## config.mk

```make
export PLATFORM = ihp-sg13g2
export DESIGN_NAME = shift_left_seq
export DESIGN_NICKNAME = d
export VERILOG_FILES = /design/src/rtl/shift_left_seq.sv
export SDC_FILE = /design/constraint.sdc
export NUM_CORES = 1
export LEC_CHECK = 0
export ABC_AREA = 0
export BUFFER_PORTS_ARGS = -buffer_cell sg13g2_buf_2
export CAP_MARGIN = 20
export CORE_UTILIZATION = 45
export CTS_CLUSTER_DIAMETER = 30
export CTS_CLUSTER_SIZE = 5
export DETAILED_ROUTE_END_ITERATION = 8
export PLACE_DENSITY = 0.74
export RECOVER_POWER = 25
export SKIP_CTS_REPAIR_TIMING = 1
export SLEW_MARGIN = 5
export SYNTH_ARGS = -nofsm -noshare
export SYNTH_HDL_FRONTEND = slang
export SYNTH_SLANG_ARGS = --single-unit
```

## constraint.sdc

```tcl
create_clock -name clk -period 1.5 [get_ports clk]
set_clock_uncertainty 0.05 [all_clocks]
set_input_delay 0.15 -clock clk [delete_from_list [all_inputs] [get_ports clk]]
set_output_delay 0.15 -clock clk [all_outputs]
set_load 0.005 [all_outputs]
```

## src/rtl/shift_left_seq.sv

```systemverilog
// Multi-cycle logical left shifter (RV32 SLL/SLLI): one log-stage per clock,
// fixed SHAMT_W-cycle latency behind a start/busy/done handshake.
module shift_left_seq #(
  parameter int WIDTH   = 32,
  parameter int SHAMT_W = 5
) (
  input  logic             clk,
  input  logic             rst,
  input  logic             start,
  input  logic [WIDTH-1:0] x,
  input  logic [WIDTH-1:0] n,
  output logic [WIDTH-1:0] y,
  output logic             busy,
  output logic             done
);

  localparam int KW = (SHAMT_W > 1) ? $clog2(SHAMT_W) : 1;

  typedef enum logic [1:0] {IDLE, RUN, DONE} state_t;

  state_t             state;
  logic [WIDTH-1:0]   acc;
  logic [SHAMT_W-1:0] amt;
  logic [KW-1:0]      k;
  logic [WIDTH-1:0]   acc_step;

  // Stage k shifts by 2**k when the matching amount bit is set.
  always_comb begin
    // NOTE: default assignment first so no path leaves acc_step unassigned (no latch).
    acc_step = acc;
    if (amt[k]) acc_step = acc << (1 << k);
  end

  // NOTE: sequential state uses non-blocking assignments only, so every
  // register samples pre-edge values regardless of statement order.
  always_ff @(posedge clk) begin
    if (rst) begin
      // NOTE: the datapath registers are reset too, so a partial result can
      // never leak into y after an aborted operation.
      state <= IDLE;
      acc   <= '0;
      amt   <= '0;
      k     <= '0;
      y     <= '0;
      busy  <= 1'b0;
      done  <= 1'b0;
    end else begin
      case (state)
        IDLE, DONE: begin
          done <= 1'b0;
          if (start) begin
            acc   <= x;
            amt   <= n[SHAMT_W-1:0];
            k     <= '0;
            state <= RUN;
            busy  <= 1'b1;
          end else begin
            state <= IDLE;
          end
        end
        RUN: begin
          acc <= acc_step;
          k   <= k + 1'b1;
          if (k == KW'(SHAMT_W - 1)) begin
            y     <= acc_step;
            state <= DONE;
            busy  <= 1'b0;
            done  <= 1'b1;
          end
        end
        default: state <= IDLE;
      endcase
    end
  end

endmodule

```

## ihp-sg13g2_excerpts/config.mk

```make
# Excerpt of ihp-sg13g2/config.mk
# The design's config.mk overrides what is set with ?=.
export DONT_USE_CELLS += \
sg13g2_lgcp_1 \
sg13g2_sighold \
sg13g2_slgcp_1 \
sg13g2_dfrbp_2
export MIN_ROUTING_LAYER    ?= Metal2
export MAX_ROUTING_LAYER    ?= Metal5
```

## ihp-sg13g2_excerpts/tech.lef

```lef
# Excerpt of ihp-sg13g2/lef/sg13g2_tech.lef
LAYER Metal2
  TYPE ROUTING ;
  DIRECTION VERTICAL ;
  PITCH 0.48 ;
  WIDTH 0.20 ;
END Metal2
LAYER Metal3
  TYPE ROUTING ;
  DIRECTION HORIZONTAL ;
  PITCH 0.42 ;
  WIDTH 0.20 ;
END Metal3
LAYER Metal4
  TYPE ROUTING ;
  DIRECTION VERTICAL ;
  PITCH 0.48 ;
  WIDTH 0.20 ;
END Metal4
LAYER Metal5
  TYPE ROUTING ;
  DIRECTION HORIZONTAL ;
  PITCH 0.42 ;
  WIDTH 0.20 ;
END Metal5
# Excerpt of ihp-sg13g2/lef/sg13g2_stdcell.lef
SITE CoreSite
  CLASS CORE ;
  SIZE 0.48 BY 3.78 ;
END CoreSite
```

## ihp-sg13g2_excerpts/setRC.tcl

```tcl
# Excerpt of ihp-sg13g2/setRC.tcl
# kohm/um and pF/um, for estimates until the routed wires are extracted.
set_layer_rc -layer Metal2 -resistance 2.53519E-03 -capacitance 1.69121E-04
set_layer_rc -layer Metal3 -resistance 1.54329E-03 -capacitance 1.82832E-04
set_layer_rc -layer Metal4 -resistance 6.31424E-04 -capacitance 1.66454E-04
set_layer_rc -layer Metal5 -resistance 6.84051E-04 -capacitance 8.57431E-05
set_wire_rc -signal -resistance 2.07259E-03 -capacitance 1.73072E-04
set_wire_rc -clock -resistance 2.48603E-03 -capacitance 1.44812E-04
```

## ihp-sg13g2_excerpts/cells.lib

```liberty
/* An excerpt, not the whole library; the values are those that the flow read. It holds, for a
   selection of cell families, the type with the most instances after synthesis (run 1). Some cells
   of the worst setup path after synthesis (run 1) are included. Some of that path's arcs have their
   delay table, in full. Of an arc's conditions, only those that set its delay on the path are kept.
   Further tables are examples, with their first few index points only. Other cells, attributes and
   tables are omitted. */
/* ihp-sg13g2/lib/sg13g2_stdcell_typ_1p20V_25C.lib */
library (sg13g2_stdcell_typ_1p20V_25C) {
  delay_model : table_lookup;
  capacitive_load_unit (1,pf);
  leakage_power_unit : "1pW";
  time_unit : "1ns";
  voltage_unit : "1V";
  nom_temperature : 25;
  nom_voltage : 1.2;
  operating_conditions (sg13g2_stdcell_typ_1p20V_25C) {
    process : 1;
    temperature : 25;
    voltage : 1.2;
  }
  power_lut_template (POWER_7x7ds1) {
    variable_1 : input_transition_time;
    variable_2 : total_output_net_capacitance;
  }
  lu_table_template (TIMING_DELAY_7x7ds1) {
    variable_1 : input_net_transition;
    variable_2 : total_output_net_capacitance;
  }
  power_lut_template (passive_POWER_7x1ds1) {
    variable_1 : input_transition_time;
  }
  cell (sg13g2_a21oi_1) {
    area : 9.072;
    cell_leakage_power : 114.477;
    pin (Y) {
      direction : "output";
      function : "!((A1*A2)+B1)";
    }
    pin (A1) {
      direction : "input";
      capacitance : 0.00301392;
    }
    pin (A2) {
      direction : "input";
      capacitance : 0.00304949;
    }
    pin (B1) {
      direction : "input";
      capacitance : 0.00287829;
    }
  }
  cell (sg13g2_a221oi_1) {
    area : 14.5152;
    pin (Y) {
      direction : "output";
      function : "!((A1*A2)+(B1*B2)+C1)";
      timing () {
        related_pin : "B2";
        timing_sense : negative_unate;
        timing_type : combinational;
        when : "(A1 * !A2 * B1 * !C1)";
        cell_rise (TIMING_DELAY_7x7ds1) {
          index_1 ("0.0186, 0.0966, 0.174, 0.3294, 0.6408, 1.263, 2.5074");
          index_2 ("0.001, 0.0234, 0.039, 0.0648, 0.108, 0.18, 0.3");
          values ( \
            "0.107336, 0.3069, 0.444153, 0.670791, 1.05023, 1.68157, 2.73412", \
            "0.136267, 0.33759, 0.475176, 0.70241, 1.08132, 1.71433, 2.76564", \
            "0.157489, 0.364341, 0.502094, 0.729024, 1.10886, 1.74051, 2.79396", \
            "0.190059, 0.415989, 0.55627, 0.784059, 1.16386, 1.79589, 2.8489", \
            "0.23475, 0.5061, 0.657984, 0.894278, 1.27707, 1.90975, 2.9628", \
            "0.292029, 0.639331, 0.81966, 1.08393, 1.48967, 2.13348, 3.18669", \
            "0.375875, 0.83052, 1.06028, 1.38107, 1.84952, 2.54799, 3.6347" \
          );
        }
      }
    }
    pin (A1) {
      direction : "input";
      capacitance : 0.00296655;
    }
    pin (A2) {
      direction : "input";
      capacitance : 0.00300247;
    }
    pin (B1) {
      direction : "input";
      capacitance : 0.00292453;
    }
    pin (B2) {
      direction : "input";
      capacitance : 0.00302059;
    }
    pin (C1) {
      direction : "input";
      capacitance : 0.0028559;
    }
  }
  cell (sg13g2_and2_1) {
    area : 9.072;
    pin (X) {
      direction : "output";
      function : "(A*B)";
      timing () {
        related_pin : "B";
        timing_sense : positive_unate;
        timing_type : combinational;
        cell_rise (TIMING_DELAY_7x7ds1) {
          index_1 ("0.0186, 0.0966, 0.174, 0.3294, 0.6408, 1.263, 2.5074");
          index_2 ("0.001, 0.0234, 0.039, 0.0648, 0.108, 0.18, 0.3");
          values ( \
            "0.0708644, 0.139707, 0.183297, 0.254913, 0.374553, 0.573992, 0.906072", \
            "0.101782, 0.171414, 0.21506, 0.286705, 0.406499, 0.60576, 0.938076", \
            "0.12286, 0.19369, 0.237393, 0.309169, 0.428788, 0.628273, 0.960245", \
            "0.153264, 0.226618, 0.270243, 0.341977, 0.461873, 0.661303, 0.993491", \
            "0.194895, 0.275986, 0.319144, 0.390797, 0.510158, 0.709518, 1.04161", \
            "0.249501, 0.343695, 0.388548, 0.460117, 0.57928, 0.778562, 1.11102", \
            "0.321032, 0.436225, 0.485923, 0.559083, 0.679413, 0.879465, 1.2122" \
          );
        }
      }
    }
    pin (A) {
      direction : "input";
      capacitance : 0.00254256;
    }
    pin (B) {
      direction : "input";
      capacitance : 0.00253612;
    }
  }
  cell (sg13g2_dfrbpq_1) {
    area : 48.9888;
    cell_leakage_power : 510.516;
    pin (Q) {
      direction : "output";
      function : "IQ";
      timing () {
        related_pin : "CLK";
        timing_sense : non_unate;
        timing_type : rising_edge;
        cell_rise (TIMING_DELAY_7x7ds1) {
          index_1 ("0.0186, 0.0966, 0.174, 0.3294, 0.6408, 1.263, 2.5074");
          index_2 ("0.001, 0.0234, 0.039, 0.0648, 0.108, 0.18, 0.3");
          values ( \
            "0.156312, 0.221556, 0.264872, 0.336742, 0.456284, 0.655461, 0.98727", \
            "0.193883, 0.259702, 0.303134, 0.374646, 0.494267, 0.693571, 1.02603", \
            "0.219552, 0.28525, 0.328671, 0.400172, 0.519756, 0.718981, 1.05283", \
            "0.258003, 0.323679, 0.367198, 0.438686, 0.558207, 0.75734, 1.0894", \
            "0.313349, 0.378983, 0.422406, 0.494019, 0.613563, 0.812697, 1.14462", \
            "0.389671, 0.455303, 0.498808, 0.570266, 0.689911, 0.889149, 1.22102", \
            "0.492522, 0.55849, 0.601935, 0.673454, 0.793027, 0.992345, 1.32417" \
          );
        }
      }
    }
    pin (CLK) {
      direction : "input";
      capacitance : 0.00276968;
      internal_power () {
        rise_power (passive_POWER_7x1ds1) {
          index_1 ("0.0186, 0.0966, 0.174");
          values ( \
            "0.0110468, 0.0106605, 0.0106869" \
          );
        }
      }
    }
    pin (D) {
      direction : "input";
      capacitance : 0.00141962;
    }
    pin (RESET_B) {
      direction : "input";
      capacitance : 0.00508666;
    }
    ff (IQ,IQN) {
      clear : "RESET_B'";
      clocked_on : "CLK";
      next_state : "D";
    }
  }
  cell (sg13g2_nand2_1) {
    area : 7.2576;
    cell_leakage_power : 81.2456;
    pin (Y) {
      direction : "output";
      function : "!(A*B)";
    }
    pin (A) {
      direction : "input";
      capacitance : 0.00288593;
    }
    pin (B) {
      direction : "input";
      capacitance : 0.00297812;
    }
  }
  cell (sg13g2_o21ai_1) {
    area : 9.072;
    cell_leakage_power : 126.64;
    pin (Y) {
      direction : "output";
      function : "!((A1+A2)*B1)";
      internal_power () {
        related_pin : "B1";
        rise_power (POWER_7x7ds1) {
          index_1 ("0.0186, 0.0966, 0.174");
          index_2 ("0.001, 0.0234, 0.039");
          values ( \
            "0.00172614, 0.00224959, 0.00224182", \
            "0.00156982, 0.00200902, 0.00204874", \
            "0.00172095, 0.00186158, 0.00200056" \
          );
        }
      }
    }
    pin (A1) {
      direction : "input";
      capacitance : 0.00337155;
    }
    pin (A2) {
      direction : "input";
      capacitance : 0.0033406;
    }
    pin (B1) {
      direction : "input";
      capacitance : 0.00320963;
    }
  }
}
```

**After elaboration in Yosys (flattened, before gate mapping)**

Index checks and enable logic that the tools add are counted.

- Bits in registers: 76
- Output and inout bits: 34
- Logic and storage cells: 39

- Add/subtract/negate cells: 1
- Order comparisons: 1
- Equality and inequality tests: 5
- Shift operators: 2
- Mux-type cells: 15
- Reduce and logical (&&, ||, !) cells: 8

Operators by type and width:

| operator | number |
|---|---|
| two-way mux 32 bit | 2 |
| one-hot mux 32 bit (2 select lines) | 1 |
| << shifter 1 x 3 -> 32 bit, first input constant | 1 |
| << shifter 32 x 32 -> 32 bit | 1 |
| AND reduction 2 bit | 4 |
| one-hot mux 3 bit (2 select lines) | 1 |
| two-way mux 1 bit | 5 |
| less-than comparator 3 x 4 -> 1 bit, second input constant | 1 |
| inequality test 2 bit, second input constant | 2 |
| one-hot mux 1 bit (2 select lines) | 2 |
| one-hot mux 2 bit (2 select lines) | 1 |
| adder 3 x 1 -> 3 bit, second input constant | 1 |
| binary-select mux 1 bit (select 3 bit) | 1 |
| == test 3 bit, second input constant | 1 |
| two-way mux 3 bit | 1 |
| AND reduction 3 bit | 1 |
| == test 2 x 1 -> 1 bit, second input constant | 1 |
| == test 2 bit, second input constant | 1 |
| zero test 2 bit | 1 |
| two-way mux 2 bit | 1 |
| nonzero test 2 bit | 1 |
| OR reduction 2 bit | 1 |

**Depth between registers and ports, before layout**

Gate-level depths: netlist (run 1).

- Depth after elaboration: 4
- Depth in mapped cells: 10
- Depth with buffers taken out: 5

**Worst setup path after synthesis (run 1)**

Ideal clock, no wire load.

- Path type: register to register
- Start: register k[1]
- End: register acc[26]
- Arrival: 1.094 ns
- Setup slack: 0.217 ns
- Stages on the path, launching flop included: 10
- Path buffers: 4
- Path through: dfrbpq_1 > buf_8 > mux2_1 > a22oi_1 > buf_8 > and2_1 > buf_8 > buf_16 > a22oi_1 > a221oi_1

- Word-level cells in the longest chain between the ends: 4
- Elaborated cells between the ends (all ways): 6

RTL lines:

| element | RTL line | source |
|---|---|---|
| from (decl) | 24 | `logic [KW-1:0] k;` |
| from (signal assigned) | 63 | `k <= k + 1'b1;` |
| << shifter 1 x 3 -> 32 bit / binary-select mux 1 bit (select 3 bit) (equally long branches) | 31 | `if (amt[k]) acc_step = acc << (1 << k);` |
| << shifter 32 x 32 -> 32 bit / two-way mux 1 bit (equally long branches) | 31 |  |
| two-way mux 32 bit * | 31 |  |
| one-hot mux 32 bit (2 select lines) * | 48 | `case (state)` |
| to (signal assigned) | 62 | `acc <= acc_step;` |
| to (decl) | 22 | `logic [WIDTH-1:0] acc;` |

Mark *: on every way between the ends. The rest lies on a longest branch, timed or not. The select of a mux whose other input is x is not followed.
A chain may end at the register's enable or synchronous reset.

**Final worst setup path (run 1)**

- Start: register k[1]
- End: register y[30]

- Word-level cells in the longest chain between the ends: 3
- Elaborated cells between the ends (all ways): 7

RTL lines:

| element | RTL line | source |
|---|---|---|
| << shifter 1 x 3 -> 32 bit / binary-select mux 1 bit (select 3 bit) (equally long branches) | 31 |  |
| << shifter 32 x 32 -> 32 bit / two-way mux 1 bit (equally long branches) | 31 |  |
| two-way mux 32 bit | 31 |  |
| to (signal assigned) | 65 | `y <= acc_step;` |
| to (decl) | 12 | `output logic [WIDTH-1:0] y,` |

Parallel ways exist; a longest one is shown, timed or not. The select of a mux whose other input is x is not followed.

**Cells and area after synthesis (run 1), for the excerpt's cell types**

Cells by type:

| cell type | number | area (um^2) |
|---|---|---|
| nand2_1 | 79 | 573.4 |
| o21ai_1 | 77 | 698.5 |
| dfrbpq_1 | 76 | 3723.1 |
| a21oi_1 | 54 | 489.9 |
| a221oi_1 | 30 | 435.5 |
| and2_1 | 18 | 163.3 |
| types not in the excerpt (26) | 301 | 3206.0 |
| total | 635 | 9289.7 |

**Slew, load and delay along the worst setup path after synthesis (run 1)**

Ideal clock, no wire load.

- Path type: register to register
- Clock arrival at the launching flip-flop: 0.0000 ns

Arc by arc:

| cell type | arc | edges | input transition (ns) | load (pF) | arc delay (ns) |
|---|---|---|---|---|---|
| dfrbpq_1 | CLK -> Q | rise -> rise | 0.0000 | 0.0087 | 0.1698 |
| buf_8 | A -> X | rise -> rise | 0.0467 | 0.0213 | 0.0775 |
| mux2_1 | S -> X | rise -> fall | 0.0254 | 0.0090 | 0.1650 |
| a22oi_1 | A2 -> Y | fall -> rise | 0.0521 | 0.0087 | 0.1198 |
| buf_8 | A -> X | rise -> rise | 0.1136 | 0.0296 | 0.1105 |
| and2_1 | B -> X | rise -> rise | 0.0324 | 0.0087 | 0.1001 |
| buf_8 | A -> X | rise -> rise | 0.0505 | 0.0296 | 0.0826 |
| buf_16 | A -> X | rise -> rise | 0.0296 | 0.0312 | 0.0673 |
| a22oi_1 | A2 -> Y | rise -> fall | 0.0222 | 0.0061 | 0.0715 |
| a221oi_1 | B2 -> Y | fall -> rise | 0.0708 | 0.0014 | 0.1304 |

- Arrival: 1.0944 ns
- Data required time: 1.3115 ns
- Setup slack: 0.2170 ns

==> results by group, run 1 <==
Outcome
  – Status: finished with violations
  – Failing checks: fanout limit

Critical path
  – Peak per-stage delay on the critical path: 230 ps
  – Critical Path RT: 1630 ps
  – CP startpoint kind: register
  – CP delay by family, top: buffers and inverters
  – Worst Path Class, Setup: reg -> reg
  – CP endpoint kind: register
  – CP max FO: 7
  – CP Buf/Inv Count: 3
  – CP max stage cell: dfrbpq_1
  – Crit-path cells: mux2_1 > a22oi_1 > buf_2 > buf_2 > nand2_2 > buf_1 > o21ai_1 > o21ai_1
  – Arrival time at the worst endpoint: 1560 ps

Final layout
  – # fillers: 1145
  – Nets: 910
  – Storage element area: 0.00372 mm²
  – Antenna fix cells: 0
  – Area occupied by multi-input gates: 0.00482 mm²
  – Layout area overhead: 24.5%
  – Ratio of cells with drive above 1 in the final layout: 0.122

Floorplan
  – Core area: 0.0200 mm²
  – Die Ht: 179 µm
  – Die X: 179 µm
  – Number of well taps: 0
  – Initial Util: 0.464
  – Die ar.: 0.0319 mm²
  – Cell Rows: 37
  – IO Count: 101

Logic synthesis
  – Syn Inst Count: 635
  – Syn_area_per_cell: 14.6 µm²
  – Synth top cells by count: 79 x nand2_1, 77 x o21ai_1, 76 x dfrbpq_1, 54 x a21oi_1, 50 x a22oi_1
  – Primary FF master, synth: dfrbpq_1
  – Leading area contributor after synthesis: dfrbpq_1
  – Yosys top cell area share: 0.401
  – Yosys reg bits: 76
  – Synth cell types: 32
  – Post-synthesis sequential area ratio: 0.401
  – Synth Warn #: 1
  – Top-count cell post-synth: nand2_1
  – Synth area leaders: dfrbpq_1 40%, o21ai_1 7.5%, nand2_1 6.2%
  – Mapped Area: 0.00929 mm²

Clocking
  – Clk Latency, worst-skew pair: 300 ps
  – Max Buffers Root-to-Sink: 2
  – CTS tree: built
  – Worst-path clk slew: 30 ps
  – Clock Sinks: 76
  – Htree depth: 4
  – Num CTS Buffers: 17
  – Root buffer cell: buf_8

Pwr
  – Max VDD drop: 22600 µV
  – PD cells: 505 mW/mm²
  – Static Leakage: 584 nW

GRT
  – Initial antenna violation count: 0
  – GRT overflow: 0
  – Tot GR Track Use: 0.102
  – Largest net degree at the start of global routing: 17
  – First-pass GRT wire length: 37100 µm
  – Vias in the first global route: 5459

STA
  – RSZ-0062 raised after global routing: no
  – Max-fanout violation count: 1
  – Final Max Slew Viols: 0
  – Hold Vio Cnt, Final: 0
  – Final period util: 0.958
  – Post-layout minimum cycle time: 1440 ps
  – Final number of setup-violating endpoints: 0
  – Post-Route Setup TNS: 0 ps
  – Slew margin rel.: 0.876
  – Achievable frequency: 696 MHz
  – Setup WS post-layout: 63.6 ps
  – Slew @ Worst Pin: 312 ps

Detailed routing
  – Remaining DRCs: 0
  – Total Routed Length: 24000 µm
  – Drt pass-1 iters: 5
  – Metal3 WL: 10300 µm
  – Antenna-violating nets left: 0
  – Vias per cell: 6.60
  – DR vias: 5578
  – Metal4 routed WL: 2050 µm
  – Iteration-0 DRC Markers: 504
  – Wire length on Metal2: 11500 µm
  – Wirelength per Cell: 28.4 µm

Run
  – Max Cap Violations: 0

Worst hold path
  – Hold Path Class: in -> reg

Place
  – DP Wirelength: 19000 µm
  – Dpl ws: 33.8 ps
  – Count of input and output buffers: 73
  – GPL Wtd Cong: 0.567
-- metal layers --
metal / up-vias / track usage / share of wire
Metal5: - / 0 / 0.0040
Metal4: 26 / 0.00523 / 0.086
Metal3: 355 / 0.156 / 0.43
Metal2: 2525 / 0.258 / 0.48
Metal1: 2672 / - / -
-- path summary, 6_finish.rpt --
| kind | slack (ps) | endpoint | from | depth (start not counted) |
|---|---|---|---|---|
| hold / removal | 20 | acc[17] | x[17] | 3 |
| setup reg to reg | 60 | y[30] | k[1] | 8 |
| hold reg to reg | 230 | y[3] | y[3] | 2 |
| setup / recovery | 60 | y[30] | k[1] | 8 |
-- where the power goes --
group          internal [W]  switching [W]
registers           0.00284      0.0000880
logic              0.000269       0.000351
clock network       0.00160       0.000687
-- registers in the layout, summed over array words and instances (netlist names) --
name,cells
acc,32
amt,5
busy,1
done,1
k,3
state,2
y,32
-- tightest hold or removal path: cells and delay by family --
kind | cells | cell delay [ps]
buffers and inverters | 1 | 70
AOI/OAI and AO/OA | 1 | 70
and+or+nand+nor | 1 | 40
-- layout make-up --
class	instances	area share
clock buffers	17	0.0648
multi-input cells	474	0.417
tie cells	76	0.0477
flip-flops and latches	76	0.322
repair buffers	189	0.143
clock inverters	4	0.00188
inverters	9	0.00424
-- layout by cell type (no fill, tap or decap), drive strengths merged, types with 15 or more instances in the layout --
cell type / instances
buf: 200
nand2: 80
o21ai: 77
dfrbpq: 76
tiehi: 76
a21oi: 54
a22oi: 50
a221oi: 30
mux2: 26
nor2b: 23
nor2: 20
and2: 18
or2: 17
nand2b: 15
nand3: 15
-- kinds of logic (layout without fill, tap and decap cells) --
logic type	Yosys count	after routing	share of synthesized area
AO/OA/AOI/OAI	225	225	0.252
XOR/XNOR	1	1	0.00156
buffers and inverters	84	219	0.0801
flip-flops	76	76	0.401
multiplexers	28	28	0.0590
other	1	76	0.000781
AND/OR/NAND/NOR	220	220	0.205
-- through the flow --
step	cells	utilization	power [W]	instance area (µm²)	hold slack [ps]
floorplan	710	-	0.00333	9840	206
global placement	811	0.532	0.00351	10700	221
detailed placement	811	0.532	0.00353	10700	226
CTS	832	0.571	0.00584	11400	-52.3
global route	845	0.578	0.00602	11600	8.98
finish	845	0.578	0.00584	11600	22.9
Note: power is estimated with default switching activity, not from simulation.
==> run 2: changes to the inputs <==
--- a/config.mk
+++ b/config.mk
@@ -12,6 +12,7 @@
 export CTS_CLUSTER_DIAMETER = 30
 export CTS_CLUSTER_SIZE = 5
 export DETAILED_ROUTE_END_ITERATION = 8
+export MAX_ROUTING_LAYER = Metal4
 export PLACE_DENSITY = 0.74
 export RECOVER_POWER = 25
 export SKIP_CTS_REPAIR_TIMING = 1
==> results by group, run 2 (synthesis results as in run 1) <==
GRT
  – GR Util Metal4: 0.00538 (was 0.00523)
  – Metal3 GRT Util: 0.156 (unchanged)
  – Tot GR Track Use: 0.141 (was 0.102)
  – Busiest layer in global routing: Metal2 (unchanged)
  – Initial antenna violation count: 0 (unchanged)
  – Largest net degree at the start of global routing: 17 (unchanged)
  – First-pass GRT wire length: 37200 µm (was 37100 µm)
  – GRT overflow: 0 (unchanged)
  – Vias in the first global route: 5488 (was 5459)
  – Metal2 Use GR: 0.259 (was 0.258)

Critical path
  – Worst Path Class, Setup: reg -> reg (unchanged)
  – R2r setup slk: 70 ps (was 60 ps)
  – Crit-path cells: mux2_1 > a22oi_1 > buf_2 > buf_2 > nand2_2 > buf_1 > o21ai_1 > o21ai_1 (unchanged)
  – CP max FO: 7 (unchanged)
  – CP max stage cell: dfrbpq_1 (unchanged)
  – Arrival time at the worst endpoint: 1570 ps (was 1560 ps)
  – Critical Path RT: 1630 ps (about the same)
  – CP Buf/Inv Count: 3 (unchanged)
  – CP delay by family, top: buffers and inverters (unchanged)
  – CP endpoint kind: register (unchanged)
  – CP startpoint kind: register (unchanged)
  – Peak per-stage delay on the critical path: 230 ps (about the same)

Clocking
  – Htree depth: 4 (unchanged)
  – Num CTS Buffers: 17 (unchanged)
  – Worst-path clk slew: 30 ps (about the same)
  – Clock Sinks: 76 (unchanged)
  – CTS tree: built (unchanged)
  – Clk Latency, worst-skew pair: 300 ps (about the same)
  – Root buffer cell: buf_8 (unchanged)
  – Max Buffers Root-to-Sink: 2 (unchanged)

Detailed routing
  – Metal4 routed WL: 2180 µm (was 2050 µm)
  – Wire length on Metal2: 11300 µm (was 11500 µm)
  – Vias per cell: 6.63 (was 6.60)
  – Iteration-0 DRC Markers: 550 (was 504)
  – Antenna-violating nets left: 0 (unchanged)
  – Remaining DRCs: 0 (unchanged)
  – Drt pass-1 iters: 5 (unchanged)
  – Total Routed Length: 24000 µm (about the same)
  – DR vias: 5600 (was 5578)
  – Metal3 WL: 10500 µm (was 10300 µm)
  – Wirelength per Cell: 28.4 µm (about the same)

STA
  – Final Max Slew Viols: 0 (unchanged)
  – Post-layout minimum cycle time: 1430 ps (was 1440 ps)
  – Max-fanout violation count: 1 (unchanged)
  – RSZ-0062 raised after global routing: no (unchanged)
  – Final number of setup-violating endpoints: 0 (unchanged)
  – Slew @ Worst Pin: 290 ps (was 312 ps)
  – Final period util: 0.955 (was 0.958)
  – Achievable frequency: 698 MHz (was 696 MHz)
  – Slew margin rel.: 0.884 (was 0.876)
  – Post-Route Setup TNS: 0 ps (unchanged)
  – Hold WS: 22.9 ps (about the same)
  – Setup WS post-layout: 66.9 ps (was 63.6 ps)
  – Hold Vio Cnt, Final: 0 (unchanged)

Run
  – Max Cap Violations: 0 (unchanged)

Floorplan
  – Cell Rows: 37 (unchanged)
  – Die Ht: 179 µm (unchanged)
  – IO Count: 101 (unchanged)
  – Number of well taps: 0 (unchanged)
  – Initial Util: 0.464 (unchanged)
  – Die X: 179 µm (unchanged)
  – Die ar.: 0.0319 mm² (unchanged)
  – Core area: 0.0200 mm² (unchanged)

Pwr
  – Static Leakage: 584 nW (unchanged)
  – Max VDD drop: 22700 µV (was 22600 µV)
  – PD cells: 505 mW/mm² (about the same)

Final layout
  – Most frequent cells in the layout: 101 x buf_1, 79 x nand2_1, 77 x o21ai_1 (unchanged)
  – Layout area overhead: 24.5% (unchanged)
  – Most common cell after layout, fill and taps aside: buf_1 (unchanged)
  – # fillers: 1145 (unchanged)
  – Biggest regs: acc (32), y (32), amt (5) (unchanged)
  – Nets: 910 (unchanged)
  – Antenna fix cells: 0 (unchanged)
  – Ratio of cells with drive above 1 in the final layout: 0.122 (unchanged)
  – Core Util, Final: 0.578 (unchanged)

Outcome
  – Failing checks: fanout limit (unchanged)
  – Status: finished with violations (unchanged)

Place
  – Dpl ws: 33.8 ps (unchanged)
  – Count of input and output buffers: 73 (unchanged)
  – DP Wirelength: 19000 µm (unchanged)
  – GPL Wtd Cong: 0.707 (was 0.567)

Worst hold path
  – Hold Path Class: in -> reg (unchanged)
[run 2: layout make-up]
type                    count  area [µm²]  area share
multi-input cells         474        4820       0.417
flip-flops and latches     76        3720       0.322
repair buffers            189        1650       0.143
clock buffers              17         749      0.0648
tie cells                  76         552      0.0477
inverters                   9        49.0     0.00424
clock inverters             4        21.8     0.00188
[run 2: report_power, final]
group	internal (W)	switching, W	total [W]
combinational	0.000269	0.000351	0.000620
sequential	0.00284	0.0000884	0.00293
clock	0.00160	0.000687	0.00229
total	0.00471	0.00113	0.00584
[run 2: worst paths after layout]
kind / from / endpoint / cells after the start
max reg2reg: k[1] / acc[29] / 8
max: k[1] / acc[29] / 8
min: x[17] / acc[17] / 3
min reg2reg: y[3] / y[3] / 2
[run 2: worst register-to-register path, stage delays in order (launching register included)]
cell and delay [ps]:
dfrbpq_1 230, mux2_1 210, a22oi_1 130, buf_2 160
buf_2 140, nand2_2 110, buf_1 120, o21ai_1 100
o21ai_1 70
[run 2: through the flow]
step	total power, W	area (µm²)	cells
floorplan	0.00333	9840	710
global placement	0.00351	10700	811
detailed placement	0.00353	10700	811
CTS	0.00584	11400	832
global route	0.00602	11600	845
finish	0.00584	11600	845
[run 2: metal layers]
metal / part of all wire / up-vias
Metal1: - / 2676
Metal5: 0 / -
Metal4: 0.091 / 0
Metal3: 0.44 / 384
Metal2: 0.47 / 2540
==> run 3: changes to the inputs <==
--- a/config.mk
+++ b/config.mk
@@ -8,12 +8,12 @@
 export ABC_AREA = 0
 export BUFFER_PORTS_ARGS = -buffer_cell sg13g2_buf_2
 export CAP_MARGIN = 20
-export CORE_UTILIZATION = 45
+export CORE_UTILIZATION = 40
 export CTS_CLUSTER_DIAMETER = 30
 export CTS_CLUSTER_SIZE = 5
 export DETAILED_ROUTE_END_ITERATION = 8
 export MAX_ROUTING_LAYER = Metal4
-export PLACE_DENSITY = 0.74
+export PLACE_DENSITY = 0.67
 export RECOVER_POWER = 25
 export SKIP_CTS_REPAIR_TIMING = 1
 export SLEW_MARGIN = 5
==> results by group, run 3 (synthesis results as in run 1) <==
Outcome
  – Failing checks: fanout limit (unchanged)
  – Status: finished with violations (unchanged)

Clocking
  – Clock Sinks: 76 (unchanged)
  – Worst-path clk slew: 30 ps (about the same)
  – Max Buffers Root-to-Sink: 2 (unchanged)
  – CTS tree: built (unchanged)
  – Root buffer cell: buf_8 (unchanged)
  – Num CTS Buffers: 17 (unchanged)
  – Htree depth: 4 (unchanged)
  – Clk Latency, worst-skew pair: 290 ps (was 300 ps)

GRT
  – Initial antenna violation count: 0 (unchanged)
  – Tot GR Track Use: 0.129 (was 0.141)
  – First-pass GRT wire length: 37900 µm (was 37200 µm)
  – Vias in the first global route: 5438 (was 5488)
  – GRT overflow: 0 (unchanged)
  – Largest net degree at the start of global routing: 17 (unchanged)

Critical path
  – Worst Path Class, Setup: reg -> reg (unchanged)
  – CP max stage cell: dfrbpq_1 (unchanged)
  – CP max FO: 8 (was 7)
  – Arrival time at the worst endpoint: 1530 ps (was 1570 ps)
  – Critical Path RT: 1620 ps (was 1630 ps)
  – CP endpoint kind: register (unchanged)
  – Crit-path cells: buf_4 > buf_2 > buf_2 > a21oi_1 > or2_1 > a221oi_1 > o21ai_1 > a21oi_1 (was mux2_1 > a22oi_1 > buf_2 > buf_2 > nand2_2 > buf_1 > o21ai_1 > o21ai_1)
  – Peak per-stage delay on the critical path: 220 ps (was 230 ps)
  – CP startpoint kind: register (unchanged)

STA
  – Post-Route Setup TNS: 0 ps (unchanged)
  – RSZ-0062 raised after global routing: no (unchanged)
  – Achievable frequency: 708 MHz (was 698 MHz)
  – Hold Vio Cnt, Final: 0 (unchanged)
  – Final number of setup-violating endpoints: 0 (unchanged)
  – Slew margin rel.: 0.884 (about the same)
  – Final period util: 0.941 (was 0.955)
  – Post-layout minimum cycle time: 1410 ps (was 1430 ps)
  – Max-fanout violation count: 1 (unchanged)
  – Slew @ Worst Pin: 290 ps (about the same)
  – Final Max Slew Viols: 0 (unchanged)

Detailed routing
  – Vias per cell: 6.50 (was 6.63)
  – Remaining DRCs: 0 (unchanged)
  – Wire length on Metal2: 12100 µm (was 11300 µm)
  – DR vias: 5525 (was 5600)
  – Metal3 WL: 10800 µm (was 10500 µm)
  – Antenna-violating nets left: 0 (unchanged)
  – Total Routed Length: 24700 µm (was 24000 µm)
  – Iteration-0 DRC Markers: 453 (was 550)
  – Metal4 routed WL: 1700 µm (was 2180 µm)
  – Drt pass-1 iters: 5 (unchanged)
  – Wirelength per Cell: 29.0 µm (was 28.4 µm)

Floorplan
  – Die Ht: 187 µm (was 179 µm)
  – Die ar.: 0.0351 mm² (was 0.0319 mm²)
  – Cell Rows: 39 (was 37)
  – IO Count: 101 (unchanged)
  – Number of well taps: 0 (unchanged)
  – Core area: 0.0224 mm² (was 0.0200 mm²)
  – Die X: 187 µm (was 179 µm)
  – Initial Util: 0.416 (was 0.464)

Run
  – Max Cap Violations: 0 (unchanged)

Final layout
  – Nets: 915 (was 910)
  – Ratio of cells with drive above 1 in the final layout: 0.135 (was 0.122)
  – Antenna fix cells: 0 (unchanged)
  – Most frequent cells in the layout: 100 x buf_1, 78 x nand2_1, 77 x o21ai_1, 77 x buf_2, 76 x tiehi (was 101 x buf_1, 79 x nand2_1, 77 x o21ai_1)
  – Layout area overhead: 25.4% (was 24.5%)
  – Most common cell after layout, fill and taps aside: buf_1 (unchanged)
  – Biggest regs: acc (32), y (32), amt (5) (unchanged)
  – Core Util, Final: 0.521 (was 0.578)

Place
  – GPL Wtd Cong: 0.671 (was 0.707)
  – Count of input and output buffers: 73 (unchanged)
  – DP Wirelength: 19400 µm (was 19000 µm)

Pwr
  – Static Leakage: 724 nW (was 584 nW)
  – PD cells: 501 mW/mm² (was 505 mW/mm²)
  – Max VDD drop: 15700 µV (was 22700 µV)

Worst hold path
  – Hold Path Class: in -> reg (unchanged)
[run 3: metrics by stage]
stage	cells	hold slack, ps	power, W	instance area, µm²	setup WS [ps]
3_5_place_dp	817	227	0.00353	10700	37.4
4_1_cts	838	-41.8	0.00583	11500	7.02
3_3_place_gp	817	221	0.00352	10700	55.1
2_1_floorplan	710	206	0.00333	9840	217
6_report	850	29.4	0.00584	11700	87.8
5_1_grt	850	4.13	0.00601	11700	4.01
[run 3: final cells by class]
type,instances,area (µm²)
Sequential cell,76,3720
Clock inverter,4,21.8
Clock buffer,17,749
Multi-Input combinational cell,474,4830
Inverter,9,50.8
Timing Repair Buffer,194,1730
Tie cell,76,552
Fill cell,1355,10700
[run 3: critical path: cells and delay by family (launching register included)]
| kind | cells | cell delay, ps |
|---|---|---|
| AO/OA/AOI/OAI | 4 | 460 |
| buffers and inverters | 3 | 440 |
| flip-flops | 1 | 220 |
| AND/OR/NAND/NOR | 1 | 120 |
[run 3: path summary, 6_finish.rpt]
check	slack [ps]	cells past startpoint	endpoint	startpoint
max	90	8	acc[8]	k[0]
min	30	3	acc[17]	x[17]
max reg2reg	90	8	acc[8]	k[0]
min reg2reg	230	2	y[3]	y[3]
[run 3: power breakdown]
part           switching (W)  internal, W
Combinational       0.000361     0.000273
Sequential         0.0000829      0.00284
Clock               0.000679      0.00160
[run 3: metal layers]
layer | GRT usage | share of wire | up-vias
Metal1 | - | - | 2686
Metal2 | 0.237 | 0.49 | 2578
Metal3 | 0.144 | 0.44 | 261
Metal4 | 0.00251 | 0.069 | 0
Metal5 | - | 0 | -
